--- config.mk ---
export PLATFORM = ihp-sg13g2
export DESIGN_NAME = apb_slave_mem
export DESIGN_NICKNAME = d
export VERILOG_FILES = /design/src/rtl/apb_slv_pkg.sv /design/src/rtl/apb_slv_ram.sv /design/src/rtl/apb_slave_mem.sv
export SDC_FILE = /design/constraint.sdc
export NUM_CORES = 1
export LEC_CHECK = 0
export ABC_AREA = 1
export ABC_CLOCK_PERIOD_IN_PS = 3830
export BUFFER_PORTS_ARGS = -buffer_cell sg13g2_buf_1
export CAP_MARGIN = 40
export CORE_ASPECT_RATIO = 0.8
export CORE_UTILIZATION = 57
export CTS_BUF_LIST = sg13g2_buf_8
export CTS_CLUSTER_DIAMETER = 100
export DETAILED_ROUTE_END_ITERATION = 10
export HOLD_SLACK_MARGIN = 0.02
export PLACE_DENSITY_LB_ADDON = 0.08
export SLEW_MARGIN = 20
export SYNTH_ARGS = -nofsm -noshare
export SYNTH_HDL_FRONTEND = slang
export SYNTH_SLANG_ARGS = --single-unit
--- constraint.sdc ---
create_clock -name pclk -period 3.83 [get_ports pclk]
set_input_delay 0.766 -clock pclk [delete_from_list [all_inputs] [get_ports pclk]]
set_output_delay 0.766 -clock pclk [all_outputs]
set_load 0.01 [all_outputs]
--- src/rtl/apb_slv_pkg.sv ---
// Shared types for the APB completer memory: FSM state encoding and wait-counter width.
package apb_slv_pkg;
  localparam int unsigned CNT_W = 4;

  typedef enum logic [1:0] {
    IDLE,
    WAIT,
    READY
  } state_t;
endpackage

--- src/rtl/apb_slv_ram.sv ---
// Single-port register-file storage: synchronous write, combinational read.
module apb_slv_ram #(
  parameter int unsigned DEPTH = 64,
  parameter int unsigned DW    = 8,
  parameter int unsigned RAW   = 6
) (
  input  logic           i_clk,
  input  logic           i_we,
  input  logic [RAW-1:0] i_addr,
  input  logic [DW-1:0]  i_wdata,
  output logic [DW-1:0]  o_rdata
);

  logic [DW-1:0] r_mem [DEPTH];

  always_ff @(posedge i_clk) begin
    if (i_we) begin
      r_mem[i_addr] <= i_wdata;
    end
  end

  assign o_rdata = r_mem[i_addr];

endmodule

--- src/rtl/apb_slave_mem.sv ---
// APB3 completer fronting a small memory, with programmable wait states and
// pslverr on out-of-range addresses. All bus outputs are registered.
import apb_slv_pkg::*;

module apb_slave_mem #(
  parameter int unsigned AW          = 8,
  parameter int unsigned DW          = 8,
  parameter int unsigned DEPTH       = 64,
  parameter int unsigned WAIT_CYCLES = 1
) (
  input  logic          pclk,
  input  logic          preset,
  input  logic          psel,
  input  logic          penable,
  input  logic          pwrite,
  input  logic [AW-1:0] paddr,
  input  logic [DW-1:0] pwdata,
  output logic [DW-1:0] prdata,
  output logic          pready,
  output logic          pslverr
);

  localparam int unsigned RAW = (DEPTH > 1) ? $clog2(DEPTH) : 1;
  localparam logic [CNT_W-1:0] CNT_INIT =
    (WAIT_CYCLES == 0) ? '0 : CNT_W'(WAIT_CYCLES - 1);

  state_t           r_state, w_state_nxt;
  logic [CNT_W-1:0] r_cnt, w_cnt_nxt;
  logic             r_write, r_err;
  logic [RAW-1:0]   r_addr;
  logic [DW-1:0]    r_wdata;
  logic [DW-1:0]    r_prdata, w_prdata_nxt;
  logic             r_pready, w_pready_nxt;
  logic             r_pslverr, w_pslverr_nxt;

  logic             w_setup, w_err_bus, w_complete;
  logic             w_cmp_write, w_cmp_err, w_ram_we;
  logic [RAW-1:0]   w_ram_addr;
  logic [DW-1:0]    w_ram_rdata;

  assign w_setup   = psel & ~penable;
  assign w_err_bus = (32'(paddr) >= DEPTH);

  // In IDLE the completion (WAIT_CYCLES=0) must use the live bus, since the
  // capture registers load on the same edge.
  assign w_ram_addr  = (r_state == IDLE) ? paddr[RAW-1:0] : r_addr;
  assign w_cmp_write = (r_state == IDLE) ? pwrite : r_write;
  assign w_cmp_err   = (r_state == IDLE) ? w_err_bus : r_err;
  assign w_ram_we    = (r_state == READY) & r_write & ~r_err & ~preset;

  apb_slv_ram #(
    .DEPTH (DEPTH),
    .DW    (DW),
    .RAW   (RAW)
  ) u_ram (
    .i_clk   (pclk),
    .i_we    (w_ram_we),
    .i_addr  (w_ram_addr),
    .i_wdata (r_wdata),
    .o_rdata (w_ram_rdata)
  );

  always_ff @(posedge pclk) begin
    if (preset) begin
      r_state   <= IDLE;
      r_cnt     <= '0;
      r_write   <= 1'b0;
      r_err     <= 1'b0;
      r_addr    <= '0;
      r_wdata   <= '0;
      r_prdata  <= '0;
      r_pready  <= 1'b0;
      r_pslverr <= 1'b0;
    end else begin
      r_state   <= w_state_nxt;
      r_cnt     <= w_cnt_nxt;
      r_prdata  <= w_prdata_nxt;
      r_pready  <= w_pready_nxt;
      r_pslverr <= w_pslverr_nxt;
      if ((r_state == IDLE) && w_setup) begin
        r_write <= pwrite;
        r_err   <= w_err_bus;
        r_addr  <= paddr[RAW-1:0];
        r_wdata <= pwdata;
      end
    end
  end

  always_comb begin
    w_state_nxt = r_state;
    w_cnt_nxt   = r_cnt;
    w_complete  = 1'b0;
    case (r_state)
      IDLE: begin
        if (w_setup) begin
          if (WAIT_CYCLES == 0) begin
            w_state_nxt = READY;
            w_complete  = 1'b1;
          end else begin
            w_state_nxt = WAIT;
            w_cnt_nxt   = CNT_INIT;
          end
        end
      end
      WAIT: begin
        if (!psel) begin
          w_state_nxt = IDLE;
        end else if (r_cnt == '0) begin
          w_state_nxt = READY;
          w_complete  = 1'b1;
        end else begin
          w_cnt_nxt = r_cnt - 1'b1;
        end
      end
      READY:   w_state_nxt = IDLE;
      default: w_state_nxt = IDLE;
    endcase
  end

  always_comb begin
    w_pready_nxt  = 1'b0;
    w_pslverr_nxt = 1'b0;
    w_prdata_nxt  = '0;
    if (w_complete) begin
      w_pready_nxt  = 1'b1;
      w_pslverr_nxt = w_cmp_err;
      if (!w_cmp_err && !w_cmp_write) begin
        w_prdata_nxt = w_ram_rdata;
      end
    end
  end

  assign prdata  = r_prdata;
  assign pready  = r_pready;
  assign pslverr = r_pslverr;

endmodule

--- ihp-sg13g2_excerpts/config.mk ---
# From ihp-sg13g2/config.mk (excerpt)
# The design's config.mk overrides what is set with ?=.
export DONT_USE_CELLS += \
sg13g2_lgcp_1 \
sg13g2_sighold \
sg13g2_slgcp_1 \
sg13g2_dfrbp_2
export IO_PLACER_V ?= Metal2
export IO_PLACER_H ?= Metal3
export MIN_ROUTING_LAYER    ?= Metal2
export MAX_ROUTING_LAYER    ?= Metal5
--- ihp-sg13g2_excerpts/tech.lef ---
# From ihp-sg13g2/lef/sg13g2_tech.lef (excerpt)
LAYER Metal2
  TYPE ROUTING ;
  DIRECTION VERTICAL ;
  PITCH 0.48 ;
  WIDTH 0.20 ;
END Metal2
LAYER Metal3
  TYPE ROUTING ;
  DIRECTION HORIZONTAL ;
  PITCH 0.42 ;
  WIDTH 0.20 ;
END Metal3
LAYER Metal4
  TYPE ROUTING ;
  DIRECTION VERTICAL ;
  PITCH 0.48 ;
  WIDTH 0.20 ;
END Metal4
LAYER Metal5
  TYPE ROUTING ;
  DIRECTION HORIZONTAL ;
  PITCH 0.42 ;
  WIDTH 0.20 ;
END Metal5
# From ihp-sg13g2/lef/sg13g2_stdcell.lef (excerpt)
SITE CoreSite
  CLASS CORE ;
  SIZE 0.48 BY 3.78 ;
END CoreSite
--- ihp-sg13g2_excerpts/setRC.tcl ---
# From ihp-sg13g2/setRC.tcl (excerpt)
# Resistance in kohm and capacitance in pF, per um of wire. Final timing uses extracted values instead.
set_layer_rc -layer Metal2 -resistance 2.53519E-03 -capacitance 1.69121E-04
set_layer_rc -layer Metal3 -resistance 1.54329E-03 -capacitance 1.82832E-04
set_layer_rc -layer Metal4 -resistance 6.31424E-04 -capacitance 1.66454E-04
set_layer_rc -layer Metal5 -resistance 6.84051E-04 -capacitance 8.57431E-05
set_wire_rc -signal -resistance 2.07259E-03 -capacitance 1.73072E-04
set_wire_rc -clock -resistance 2.48603E-03 -capacitance 1.44812E-04
--- ihp-sg13g2_excerpts/cells.lib ---
/* Excerpt of the cell library that the flow read, with its values unchanged. It holds, for a
   selection of cell families, the type with the most instances after synthesis of the first run.
   Some cells of the worst setup path after layout of the first run are included. Some of that
   path's arcs have their delay table, in full. The other tables are samples, cut to their first
   index points. Other cells, attributes and tables are omitted. */
/* ihp-sg13g2/lib/sg13g2_stdcell_typ_1p20V_25C.lib */
library (sg13g2_stdcell_typ_1p20V_25C) {
  delay_model : table_lookup;
  capacitive_load_unit (1,pf);
  leakage_power_unit : "1pW";
  time_unit : "1ns";
  voltage_unit : "1V";
  input_threshold_pct_fall : 50;
  input_threshold_pct_rise : 50;
  nom_temperature : 25;
  nom_voltage : 1.2;
  output_threshold_pct_fall : 50;
  output_threshold_pct_rise : 50;
  slew_lower_threshold_pct_fall : 20;
  slew_lower_threshold_pct_rise : 20;
  slew_upper_threshold_pct_fall : 80;
  slew_upper_threshold_pct_rise : 80;
  operating_conditions (sg13g2_stdcell_typ_1p20V_25C) {
    process : 1;
    temperature : 25;
    voltage : 1.2;
  }
  power_lut_template (POWER_7x7ds1) {
    variable_1 : input_transition_time;
    variable_2 : total_output_net_capacitance;
  }
  lu_table_template (TIMING_DELAY_7x7ds1) {
    variable_1 : input_net_transition;
    variable_2 : total_output_net_capacitance;
  }
  power_lut_template (passive_POWER_7x1ds1) {
    variable_1 : input_transition_time;
  }
  cell (sg13g2_buf_1) {
    area : 7.2576;
    pin (X) {
      direction : "output";
      function : "A";
      timing () {
        related_pin : "A";
        timing_sense : positive_unate;
        timing_type : combinational;
        cell_rise (TIMING_DELAY_7x7ds1) {
          index_1 ("0.0186, 0.0966, 0.174, 0.3294, 0.6408, 1.263, 2.5074");
          index_2 ("0.001, 0.0234, 0.039, 0.0648, 0.108, 0.18, 0.3");
          values ( \
            "0.0497009, 0.115315, 0.158891, 0.230819, 0.350969, 0.551218, 0.884669", \
            "0.0829743, 0.149228, 0.192875, 0.26469, 0.385024, 0.585176, 0.91895", \
            "0.103788, 0.170779, 0.214343, 0.286279, 0.406452, 0.606907, 0.940268", \
            "0.132908, 0.202704, 0.246186, 0.317797, 0.437829, 0.63809, 0.971759", \
            "0.172056, 0.249008, 0.292117, 0.363637, 0.483223, 0.683356, 1.01661", \
            "0.224761, 0.315172, 0.358203, 0.429152, 0.5489, 0.747993, 1.08054", \
            "0.295565, 0.406667, 0.45348, 0.525325, 0.64542, 0.845755, 1.1786" \
          );
        }
      }
    }
    pin (A) {
      direction : "input";
      capacitance : 0.00226339;
      rise_capacitance : 0.00229273;
      fall_capacitance : 0.00223405;
    }
  }
  cell (sg13g2_dfrbpq_1) {
    area : 48.9888;
    cell_leakage_power : 510.516;
    pin (Q) {
      direction : "output";
      function : "IQ";
    }
    pin (CLK) {
      direction : "input";
      capacitance : 0.00276968;
      rise_capacitance : 0.00296935;
      fall_capacitance : 0.00253673;
      internal_power () {
        rise_power (passive_POWER_7x1ds1) {
          index_1 ("0.0186, 0.0966, 0.174");
          values ( \
            "0.0110468, 0.0106605, 0.0106869" \
          );
        }
      }
    }
    pin (D) {
      direction : "input";
      capacitance : 0.00141962;
      rise_capacitance : 0.00140953;
      fall_capacitance : 0.00142972;
    }
    pin (RESET_B) {
      direction : "input";
      capacitance : 0.00508666;
      rise_capacitance : 0.00509659;
      fall_capacitance : 0.00507838;
    }
    ff (IQ,IQN) {
      clear : "RESET_B'";
      clocked_on : "CLK";
      next_state : "D";
    }
  }
  cell (sg13g2_nand2_1) {
    area : 7.2576;
    cell_leakage_power : 81.2456;
    pin (Y) {
      direction : "output";
      function : "!(A*B)";
      timing () {
        related_pin : "A";
        timing_sense : negative_unate;
        timing_type : combinational;
        cell_fall (TIMING_DELAY_7x7ds1) {
          index_1 ("0.0186, 0.0966, 0.174, 0.3294, 0.6408, 1.263, 2.5074");
          index_2 ("0.001, 0.0234, 0.039, 0.0648, 0.108, 0.18, 0.3");
          values ( \
            "0.0301493, 0.124142, 0.187883, 0.29313, 0.469409, 0.762919, 1.25192", \
            "0.0529312, 0.165599, 0.230177, 0.335584, 0.511926, 0.805905, 1.2946", \
            "0.0657727, 0.201198, 0.27019, 0.377409, 0.55381, 0.84744, 1.33675", \
            "0.083334, 0.257155, 0.338092, 0.455491, 0.636576, 0.930417, 1.41947", \
            "0.108238, 0.339725, 0.442995, 0.58445, 0.789091, 1.09727, 1.58804", \
            "0.142924, 0.458353, 0.594399, 0.778627, 1.03151, 1.38982, 1.91688", \
            "0.191579, 0.617376, 0.80621, 1.05328, 1.38733, 1.84044, 2.47157" \
          );
        }
      }
      internal_power () {
        related_pin : "B";
        rise_power (POWER_7x7ds1) {
          index_1 ("0.0186, 0.0966");
          index_2 ("0.001, 0.0234, 0.039");
          values ( \
            "0.00191815, 0.00206323, 0.00203896", \
            "0.00176814, 0.00192937, 0.00193448" \
          );
        }
      }
    }
    pin (A) {
      direction : "input";
      capacitance : 0.00288593;
      rise_capacitance : 0.00292764;
      fall_capacitance : 0.00284422;
    }
    pin (B) {
      direction : "input";
      capacitance : 0.00297812;
      rise_capacitance : 0.00309603;
      fall_capacitance : 0.0028602;
    }
  }
  cell (sg13g2_nor2_1) {
    area : 7.2576;
    cell_leakage_power : 82.9235;
    pin (Y) {
      direction : "output";
      function : "!(A+B)";
      timing () {
        related_pin : "A";
        timing_sense : negative_unate;
        timing_type : combinational;
        cell_fall (TIMING_DELAY_7x7ds1) {
          index_1 ("0.0186, 0.0966, 0.174, 0.3294, 0.6408, 1.263, 2.5074");
          index_2 ("0.001, 0.0234, 0.039, 0.0648, 0.108, 0.18, 0.3");
          values ( \
            "0.025147, 0.0766595, 0.111257, 0.168277, 0.263659, 0.422567, 0.687349", \
            "0.0514367, 0.123247, 0.160424, 0.218452, 0.313842, 0.472716, 0.7375", \
            "0.0665129, 0.158645, 0.202051, 0.265063, 0.362905, 0.521918, 0.786488", \
            "0.0866908, 0.21205, 0.267323, 0.343777, 0.45335, 0.618683, 0.883989", \
            "0.113926, 0.290583, 0.365769, 0.466, 0.602317, 0.793894, 1.07699", \
            "0.148626, 0.400171, 0.507214, 0.64446, 0.829718, 1.07396, 1.41199", \
            "0.191444, 0.541828, 0.697173, 0.897456, 1.15292, 1.49153, 1.93182" \
          );
        }
      }
    }
    pin (A) {
      direction : "input";
      capacitance : 0.00304068;
      rise_capacitance : 0.00301218;
      fall_capacitance : 0.00306918;
    }
    pin (B) {
      direction : "input";
      capacitance : 0.00291906;
      rise_capacitance : 0.00299277;
      fall_capacitance : 0.00284534;
    }
  }
  cell (sg13g2_o21ai_1) {
    area : 9.072;
    cell_leakage_power : 126.64;
    pin (Y) {
      direction : "output";
      function : "!((A1+A2)*B1)";
    }
    pin (A1) {
      direction : "input";
      capacitance : 0.00337155;
      rise_capacitance : 0.00346418;
      fall_capacitance : 0.00327892;
    }
    pin (A2) {
      direction : "input";
      capacitance : 0.0033406;
      rise_capacitance : 0.00352754;
      fall_capacitance : 0.00315366;
    }
    pin (B1) {
      direction : "input";
      capacitance : 0.00320963;
      rise_capacitance : 0.00329962;
      fall_capacitance : 0.00311964;
    }
  }
}
# == After elaboration in Yosys (flattened, before gate mapping) ==
# Memories as Yosys holds them, arrays and structs flattened. A register that Yosys moved wholly into a read port is not among the register bits.
# Index checks and enable logic that the tools add are counted.
# classes
n_bitwise,9
eq_ne,6
n_mux,17
addsub,1
magnitude_cmp,1
reduce_logical,11
# ops
operator,n
2-to-1 mux 4 bit,3
greater-or-equal comparator 8 x 7 -> 1 bit (second input constant),1
2-to-1 mux 1 bit,8
one-hot mux 4 bit (2 select lines),1
2-to-1 mux 2 bit,3
2-to-1 mux 6 bit,1
!= test 2 bit (second input constant),3
NOT 1 bit,5
AND 1 bit,4
zero test 4 bit,1
one-hot mux 2 bit (2 select lines),1
AND reduction 4 bit,1
subtractor 4 x 1 -> 4 bit (second input constant),1
!= test 3 bit (second input constant),1
OR reduction 3 bit,1
equality test 2 x 1 -> 1 bit (second input constant),1
equality test 2 bit (second input constant),1
logical AND 1 bit,2
zero test 1 bit,2
zero test 2 bit,1
AND reduction 2 bit,1
nonzero test 2 bit,1
OR reduction 2 bit,1
# word_totals
ramBits,512
n_memories,1
ff_bits,24
# memory_table
memory,depth,width,read_ports,rd_clocked_by_memory_dff,write_ports,line,rtl
u_ram.r_mem,64,8,1,1,1,apb_slv_ram.sv:14,logic [DW-1:0] r_mem [DEPTH];

# == Longest topological paths before layout ==
# Gate-level depths: netlist of the first run.
# depth
depth_word,6
depth_mapped,17

# == By module ==
# From an unflattened synthesis of the first run, not the netlist that was laid out.
# unflattened
cells_unflattened,3188
hier_area_um2,50280.7
# by_module_without_submodules
module,area_each_um2,cells_each,seq_area_each_um2,instances
apb_slv_ram,47677.0,3028,25082.3,1
apb_slave_mem,2603.7,160,1567.6,1

# == Worst setup path after synthesis of the first run ==
# Ideal clock, no wire load.
# synth_path
path_kind,input port to flip-flop
from,input paddr[2]
to,memory u_ram.r_mem[15][5]
path_stages,13
t_required_ps,3704
setup_ps,126
path_buffers,4
setup_slack_ps,2007
arrival_time_ps,1696
cell_sequence,inv_1 > nor3_1 > nor2_2 > nor2_2 > buf_8 > nand2_2 > buf_4 > nor2_2 > nand2_2 > buf_4 > buf_8 > nand2_1 > o21ai_1
# synth_between
elab_chain_cells,1
# synth_rtl
item,line,rtl
start: declaration,apb_slave_mem.sv:16,"input logic [AW-1:0] paddr,"
2-to-1 mux 6 bit,apb_slave_mem.sv:46,assign w_ram_addr = (r_state == IDLE) ? paddr[RAW-1:0] : r_addr;
end: declaration,apb_slv_ram.sv:14,
# Every way passes these cells.

# == Worst setup path in the final report of the first run ==
# layout_path
from,register r_state[1]
to,"register r_prdata[4] (netlist: prdata[4]), read port of u_ram.r_mem"
# layout_between
elab_chain_cells,6
# layout_rtl
item,line,rtl
start: declaration,apb_slave_mem.sv:27,"state_t r_state, w_state_nxt;"
start signal: assignment,apb_slave_mem.sv:75,r_state <= w_state_nxt;
zero test 2 bit,"apb_slave_mem.sv:46, apb_slave_mem.sv:47, apb_slave_mem.sv:48",
"2-to-1 mux 1 bit, on equally long branches","apb_slave_mem.sv:48, apb_slave_mem.sv:47",
zero test 1 bit,apb_slave_mem.sv:127,if (!w_cmp_err && !w_cmp_write) begin
logical AND 1 bit,apb_slave_mem.sv:127,
NOT 1 bit (no line),-,
OR reduction 3 bit (no line),-,
end: declaration,apb_slave_mem.sv:32,"logic [DW-1:0] r_prdata, w_prdata_nxt;"
# Parallel ways exist; a longest one is shown, timed or not.
# A chain may end at the register's enable or synchronous reset.

# == Cells and area after synthesis of the first run, for the excerpt's cell types ==
# synth_cells_by_type
lib_cell,n,area_um2
nand2_1,930,6749.6
o21ai_1,589,5343.4
dfrbpq_1,544,26649.9
nor2_1,160,1161.2
buf_1,62,450.0
other types (22),900,10196.9
total,3185,50551.0

# == Cell delays on the worst setup path of the routed design of the first run ==
# With extracted wires. A load is pins plus wire; the timer also models wire resistance, so a delay can differ from the table's value at that load.
# layout_path_start
path_kind,flip-flop to flip-flop
launch_clk_at_ns,0.3621
# layout_path_arcs
lib_cell,arc,edges,input_wire_delay_ns,input_transition_ns,output_load_pF,cell_delay_ns,out_arrival_ns
dfrbpq_1,CLK to Q,rise to rise,0.0000,0.0332,0.0283,0.2421,0.6043
nor2_2,A to Y,rise to fall,0.0004,0.1206,0.0222,0.0980,0.7027
buf_1,A to X,fall to fall,0.0002,0.0669,0.0380,0.1612,0.8640
buf_1,A to X,fall to fall,0.0010,0.1230,0.0476,0.2032,1.0683
nor2b_2,A to Y,fall to rise,0.0003,0.1522,0.0064,0.0787,1.1472
nor2_2,A to Y,rise to fall,0.0000,0.0654,0.0134,0.0591,1.2064
nor2_2,A to Y,fall to rise,0.0001,0.0494,0.0846,0.2948,1.5013
buf_1,A to X,rise to rise,0.0023,0.3577,0.0346,0.2378,1.7414
buf_1,A to X,rise to rise,0.0001,0.1478,0.0472,0.2288,1.9703
buf_1,A to X,rise to rise,0.0015,0.1971,0.0229,0.1738,2.1456
buf_1,A to X,rise to rise,0.0006,0.1014,0.0341,0.1802,2.3264
buf_1,A to X,rise to rise,0.0006,0.1448,0.0353,0.1955,2.5225
nand3_1,A to Y,rise to fall,0.0007,0.1497,0.0042,0.1036,2.6268
nand2_1,B to Y,fall to rise,0.0000,0.0791,0.0041,0.0573,2.6841
nor2_1,B to Y,rise to fall,0.0000,0.0414,0.0143,0.0630,2.7471
nand2_1,B to Y,fall to rise,0.0003,0.0561,0.0034,0.0466,2.7940
nand2_1,A to Y,rise to fall,0.0000,0.0342,0.0202,0.1180,2.9120
nand2_1,B to Y,fall to rise,0.0007,0.1297,0.0106,0.0967,3.0094
nor2_1,A to Y,rise to fall,0.0002,0.0731,0.0043,0.0532,3.0628
a21oi_1,A1 to Y,fall to rise,0.0000,0.0340,0.0020,0.0580,3.1208
# layout_path_end
arrival_time_ns,3.1208
t_required_ns,4.0380
setup_slack_ns,0.9172

==> flow_summary.ini, run 1 <==
[global_route]
maximum_number_of_pins_on_one_net_before_global_route_repair = 17
use_metal3_pct = 21.1
grt_util_all_layers_pct = 12.4
top_usage_layer_grt = Metal2
globalRoutemetal2Util_pct = 28.9
number_of_global_route_vias_before_repair = 23100
global_route.overflow_total = 0
global_route_wire_length_before_repair_mm = 162
grt_antenna_before_repair = 0
grt_use_metal4_pct = 0.368

[yosys]
netlist_instances = 3185
synth.top_cell.area_share_pct = 52.7
post_synth_num_cell_types = 27
ys_seq_area_share_pct = 52.7
post-synth-top-area-cell = sg13g2_dfrbpq_1
ys_ff_latch = 544
synth_warn = 1
synthesis.area_per_instance_sq_um = 15.9
synth.top_cells.by_area = sg13g2_dfrbpq_1 (53%), sg13g2_nand2_1 (13%), sg13g2_o21ai_1 (11%), sg13g2_nand3_1 (8.4%), sg13g2_buf_4 (3.6%)
synth.cell_area_sq_um = 50600

[worst_hold_path]
worstHoldPathType = flip-flop to flip-flop
worstHoldStart = u_ram.r_mem[38][1]$_DFFE_PP_
hold_depth = 2
timing.hold.worst_endpoint = u_ram.r_mem[38][1]$_DFFE_PP_

[setup_path]
critPathRequiredTime_ns = 4.04
worst_r2r_path_depth = 19
worstSetupStartpointType = flip-flop
crit_top_cell = sg13g2_buf_1
critical_path_buf_inv_count = 7
path_class = flip-flop to flip-flop
critical_r2r_capture = prdata[4]$_SDFF_PP0_
reg2reg_setup_slack_ns = 0.92
max_stage_delay_ns = 0.29
crit_path_cell_trace = nor2_2, buf_1, buf_1, nor2b_2, nor2_2, nor2_2, buf_1, buf_1, buf_1, buf_1, buf_1, nand3_1, nand2_1, nor2_1, nand2_1, nand2_1, nand2_1, nor2_1, a21oi_1
critical_path_arrival_ns = 3.12
endpoint_kind = flip-flop
critical-path-top-delay-family = buffers and inverters
crit_fanout = 8
worst_path_max_delay_cell = sg13g2_nor2_2
regToRegStartpoint = r_state[1]$_SDFFE_PP0P_

[clock_tree]
cts.sink_count = 544
tritoncts.num_buffers = 85
cts_repair_resize_count = 0
cts_setup_buffers = 0
ctsHoldBuffers = 0
maximum_clock_insertion_buffer_count = 3
cts_htree_levels = 4
cts_tree = done
clk_pin_slew_ns = 0.03
clockRootBuffer = sg13g2_buf_8
clock_latency_ns = 0.37

[sta]
finalCritPeriodShare_pct = 76.1
fin_skew_ns = 0.0123
grt_setup_unrepaired = no
report.final.hold_viol_count = 0
period_minus_slack_ns = 2.91
timing.final.ws_setup_ns = 0.917
setup-tns-final_ns = 0
timing.max_slew.rel_slack_pct = 70.8
finalHoldWorstSlack_ns = 0.289
maxSlewViolCount = 0
timing.fmax_ghz = 0.343
setup-violations-final = 0
worst-slew-pin-transition_ns = 0.731
drv_fanout = 1

[routing]
detail_route.iter0.violations = 1236
avgRoutedWirePerCell_microns = 27.1
via_count = 23100
drc_viols = 0
wl_mm = 106
detail_route.vias_per_cell = 5.88
detailedRoute.firstPassIterationCount = 5
detail-route-antenna-nets = 0

[die]
die_w_microns = 368
initial_core_util_pct = 57.4
num_io_pins = 31
die_area_sq_um = 111000
floorplan.rows = 70
core_area_sq_um = 88000
die-height_microns = 301
tapcell.inserted = 0

[power_and_ir_drop]
power.ir.vdd_worst_mv = 5.82
power_per_cell_area_nw_per_um2 = 211
power_mw = 11.5
p_leak_nw = 2290

[placement]
io_buffer_count = 30
pre_cts_setup_slack_ns = 0.684
dpl.cell_count = 3822
detailed_placement_hpwl_mm = 82.7
routabilityCongestion = 0.474
placed_area_sq_um = 52500

[layout]
drive_gt1_share_pct = 3.83
final_area_sq_um = 54800
nets = 3930
antennaDiodeCount = 0
fin_util_pct = 62.2
n_fill_cell = 4701
mostFrequentLayoutCell = sg13g2_nand2_1
area_growth_syn_to_layout_pct = 8.37
most-common-layout-cells = sg13g2_nand2_1 (930), sg13g2_o21ai_1 (589), sg13g2_dfrbpq_1 (544), sg13g2_tiehi (544), sg13g2_nand3_1 (466)
layout.cells.non_filler = 3919

[outcome]
run_status = finished, violations left
violations = max-fanout violations

[run]
cap_viol_max_count = 0
## cell type report
type / instances / area [sq um] / area share (%)
clock buffer: 97 / 2290 / 4.18
timing repair buffer: 420 / 3050 / 5.57
inverter: 86 / 492 / 0.898
multi-input combinational: 2228 / 18300 / 33.5
tie: 544 / 3950 / 7.21
sequential: 544 / 26600 / 48.6
## registers in the layout, summed over array words and instances (netlist names)
signal,flops
r_addr,6
pready,1
r_wdata,8
r_err,1
prdata,8
r_state,2
u_ram.r_mem,512
r_write,1
r_cnt,4
pslverr,1
## worst max-delay path by stage
stage	cells past startpoint	startpoint	endpoint	slack (ns)
6_report	19	r_state[1]$_SDFFE_PP0P_	prdata[4]$_SDFF_PP0_	0.92
5_1_grt	19	r_state[0]$_SDFFE_PP0P_	prdata[4]$_SDFF_PP0_	0.62
4_1_cts	19	r_state[0]$_SDFFE_PP0P_	prdata[4]$_SDFF_PP0_	0.95
3_5_place_dp	17	paddr[0]	prdata[6]$_SDFF_PP0_	0.68
3_3_place_gp	18	paddr[2]	prdata[4]$_SDFF_PP0_	0.72
2_1_floorplan	13	paddr[2]	u_ram.r_mem[15][5]$_DFFE_PP_	2.01
## logic make-up (layout without fill, tap and decap cells)
kind of cell           count (synthesis)  after routing  synth area share [%]
buffers and inverters                412            603                  11.0
AND/OR/NAND/NOR                     1613           1613                  25.2
flip-flops                           544            544                  52.7
AO/OA/AOI/OAI                        615            615                  11.1
other                                  1            544                0.0144
## synth_stat cells
| cell | n |
|---|---|
| sg13g2_buf_2 | 49 |
| sg13g2_nor2b_1 | 1 |
| sg13g2_dfrbpq_1 | 544 |
| sg13g2_and3_1 | 1 |
| sg13g2_nand3b_1 | 1 |
| sg13g2_inv_1 | 81 |
| sg13g2_nor3_2 | 1 |
| sg13g2_nand2_2 | 24 |
| sg13g2_nand2b_1 | 5 |
| sg13g2_nor4_1 | 1 |
| sg13g2_buf_4 | 127 |
| sg13g2_nor3_1 | 7 |
| sg13g2_nor2b_2 | 2 |
| sg13g2_buf_16 | 11 |
| sg13g2_buf_1 | 62 |
| sg13g2_a21oi_2 | 4 |
| sg13g2_a21oi_1 | 22 |
| sg13g2_tiehi | 1 |
| sg13g2_nand3_1 | 466 |
| sg13g2_inv_2 | 3 |
| sg13g2_buf_8 | 77 |
| sg13g2_nor2_1 | 160 |
| sg13g2_nor2_2 | 14 |
| sg13g2_o21ai_1 | 589 |
| sg13g2_nand2_1 | 930 |
| sg13g2_inv_8 | 1 |
| sg13g2_inv_4 | 1 |
## tightest hold or removal path: cells and delay by family (launching register included)
family	cells	cell delay, ns
flip-flops	1	0.18
AO/OA/AOI/OAI	1	0.04
AND/OR/NAND/NOR	1	0.04
## where the power goes
| group | internal [mW] | switching (mW) |
|---|---|---|
| registers | 7.70 | 0.00427 |
| logic | 0.0804 | 0.429 |
| clock network | 1.86 | 1.46 |
| total | 9.64 | 1.90 |
## routing by layer
layer / routed length (microns) / vias to the layer above
Metal1: - / 11800
Metal2: 51900 / 10600
Metal3: 50000 / 622
Metal4: 4260 / 13
Metal5: 90 / -
Power figures use the tool's default switching activity.
==> inputs of run 2 (changes only) <==
--- a/config.mk
+++ b/config.mk
@@ -6,7 +6,7 @@
 export NUM_CORES = 1
 export LEC_CHECK = 0
 export ABC_AREA = 1
-export ABC_CLOCK_PERIOD_IN_PS = 3830
+export ABC_CLOCK_PERIOD_IN_PS = 2850
 export BUFFER_PORTS_ARGS = -buffer_cell sg13g2_buf_1
 export CAP_MARGIN = 40
 export CORE_ASPECT_RATIO = 0.8
==> constraint.sdc (replaced) <==
create_clock -name pclk -period 2.85 [get_ports pclk]
set_input_delay 0.57 -clock pclk [delete_from_list [all_inputs] [get_ports pclk]]
set_output_delay 0.57 -clock pclk [all_outputs]
set_load 0.01 [all_outputs]
==> flow_summary.ini, run 2 (synthesized netlist as in run 1, its figures left out) <==
[setup_path]
crit_path_cell_trace = nor2_2, buf_2, nor2_1, a21oi_2, buf_2, buf_1, buf_1, buf_1, nand3_1, nand2_1, nor2_1, nand2_1, nand2_1, nand2_1, nor2_1, a21oi_1
critical_path_buf_inv_count = 5
path_class = flip-flop to flip-flop
crit_fanout = 8
critical-path-top-delay-family = buffers and inverters
critical_path_arrival_ns = 2.68
critPathRequiredTime_ns = 3.08
worstSetupStartpointType = flip-flop
crit_top_cell = sg13g2_nand2_1
max_stage_delay_ns = 0.24
worst_path_max_delay_cell = sg13g2_buf_1
endpoint_kind = flip-flop

[sta]
timing.fmax_ghz = 0.407
report.final.hold_viol_count = 0
maxSlewViolCount = 0
timing.max_slew.rel_slack_pct = 81.6
grt_setup_unrepaired = no
timing.final.ws_setup_ns = 0.394
period_minus_slack_ns = 2.46
finalHoldWorstSlack_ns = 0.289
fin_skew_ns = 0.0110
worst-slew-pin-transition_ns = 0.461
drv_fanout = 1
finalCritPeriodShare_pct = 86.2
setup-violations-final = 0
setup-tns-final_ns = 0

[global_route]
maximum_number_of_pins_on_one_net_before_global_route_repair = 17
grt_util_all_layers_pct = 12.5
global_route.overflow_total = 0
number_of_global_route_vias_before_repair = 23000
global_route_wire_length_before_repair_mm = 163
grt_antenna_before_repair = 0

[routing]
via_count = 23400
detailedRoute.firstPassIterationCount = 5
drc_viols = 0
detail-route-antenna-nets = 0
wl_mm = 108
detail_route.iter0.violations = 1373
avgRoutedWirePerCell_microns = 27.3
detail_route.vias_per_cell = 5.92

[placement]
detailed_placement_hpwl_mm = 83.3
pre_cts_setup_slack_ns = 0.314
routabilityCongestion = 0.473
placed_area_sq_um = 52800
io_buffer_count = 30

[clock_tree]
cts_htree_levels = 4
cts_setup_buffers = 0
cts_tree = done
ctsHoldBuffers = 0
cts.sink_count = 544
clockRootBuffer = sg13g2_buf_8
clk_pin_slew_ns = 0.03
clock_latency_ns = 0.37
maximum_clock_insertion_buffer_count = 3
cts_repair_resize_count = 0
tritoncts.num_buffers = 85

[power_and_ir_drop]
p_leak_nw = 2270
power.ir.vdd_worst_mv = 6.43
power_per_cell_area_nw_per_um2 = 282

[layout]
max_reg_flops = 512
nets = 3955
most-common-layout-cells = sg13g2_nand2_1 (930), sg13g2_o21ai_1 (589), sg13g2_dfrbpq_1 (544), sg13g2_tiehi (544), sg13g2_nand3_1 (466)
antennaDiodeCount = 0
area_growth_syn_to_layout_pct = 9.03
max_flop_register = u_ram.r_mem
drive_gt1_share_pct = 4.69
fin_util_pct = 62.6
final_area_sq_um = 55100
mostFrequentLayoutCell = sg13g2_nand2_1

[die]
core_area_sq_um = 88000
die-height_microns = 301
die_w_microns = 368
initial_core_util_pct = 57.4
tapcell.inserted = 0
die_area_sq_um = 111000
num_io_pins = 31
floorplan.rows = 70

[outcome]
run_status = finished, violations left
violations = max-fanout violations

[worst_hold_path]
worstHoldPathType = flip-flop to flip-flop

[run]
cap_viol_max_count = 0
-- run 2: cell types whose count changed in the layout (fill, tap and decap cells not counted) --
cell          change
sg13g2_buf_8      +4
sg13g2_buf_4      +6
sg13g2_buf_2     +25
sg13g2_buf_1     -10
-- run 2: cell type report --
cell class / count / area, sq um
Clock buffer: 97 / 2290
Fill cell: 4722 / 32900
Inverter: 86 / 492
Multi-Input combinational cell: 2228 / 18300
Sequential cell: 544 / 26600
Tie cell: 544 / 3950
Timing Repair Buffer: 445 / 3390
-- run 2: through the flow --
stage,total power [mW],std cells
3_5_place_dp,11.2,3847
4_1_cts,15.5,3944
3_3_place_gp,11.2,3847
5_1_grt,15.9,3944
6_report,15.6,3944
2_1_floorplan,11.0,3728
-- run 2: worst paths after layout --
| check | cells past startpoint | slack [ns] | endpoint | from |
|---|---|---|---|---|
| hold / removal | 2 | 0.29 | u_ram.r_mem[34][6]$_DFFE_PP_ | u_ram.r_mem[34][6]$_DFFE_PP_ |
| setup / recovery | 16 | 0.39 | prdata[7]$_SDFF_PP0_ | r_state[0]$_SDFFE_PP0P_ |
| hold reg to reg | 2 | 0.29 | u_ram.r_mem[34][6]$_DFFE_PP_ | u_ram.r_mem[34][6]$_DFFE_PP_ |
| setup reg to reg | 16 | 0.39 | prdata[7]$_SDFF_PP0_ | r_state[0]$_SDFFE_PP0P_ |
-- run 2: worst min-delay path, delay by kind of cell (launching register included) --
kind / cells / cell delay [ns]
AO/OA/AOI/OAI: 1 / 0.04
AND/OR/NAND/NOR: 1 / 0.04
flip-flops: 1 / 0.18
-- run 2: power breakdown --
part / total, mW / switching, mW / internal, mW
Combinational: 0.721 / 0.592 / 0.128
Clock: 4.49 / 1.99 / 2.50
Sequential: 10.4 / 0.00575 / 10.3
Total: 15.6 / 2.58 / 13.0
-- run 2: layer usage --
layer / share of wire (%) / GRT usage, % / vias to the layer above / wire length, microns
Metal2: 49 / 29.2 / 10800 / 52700
Metal5: 0.43 / 0.125 / - / 466
Metal3: 47 / 21.2 / 660 / 50200
Metal4: 4.2 / 0.418 / 26 / 4480
Metal1: - / - / 11800 / -
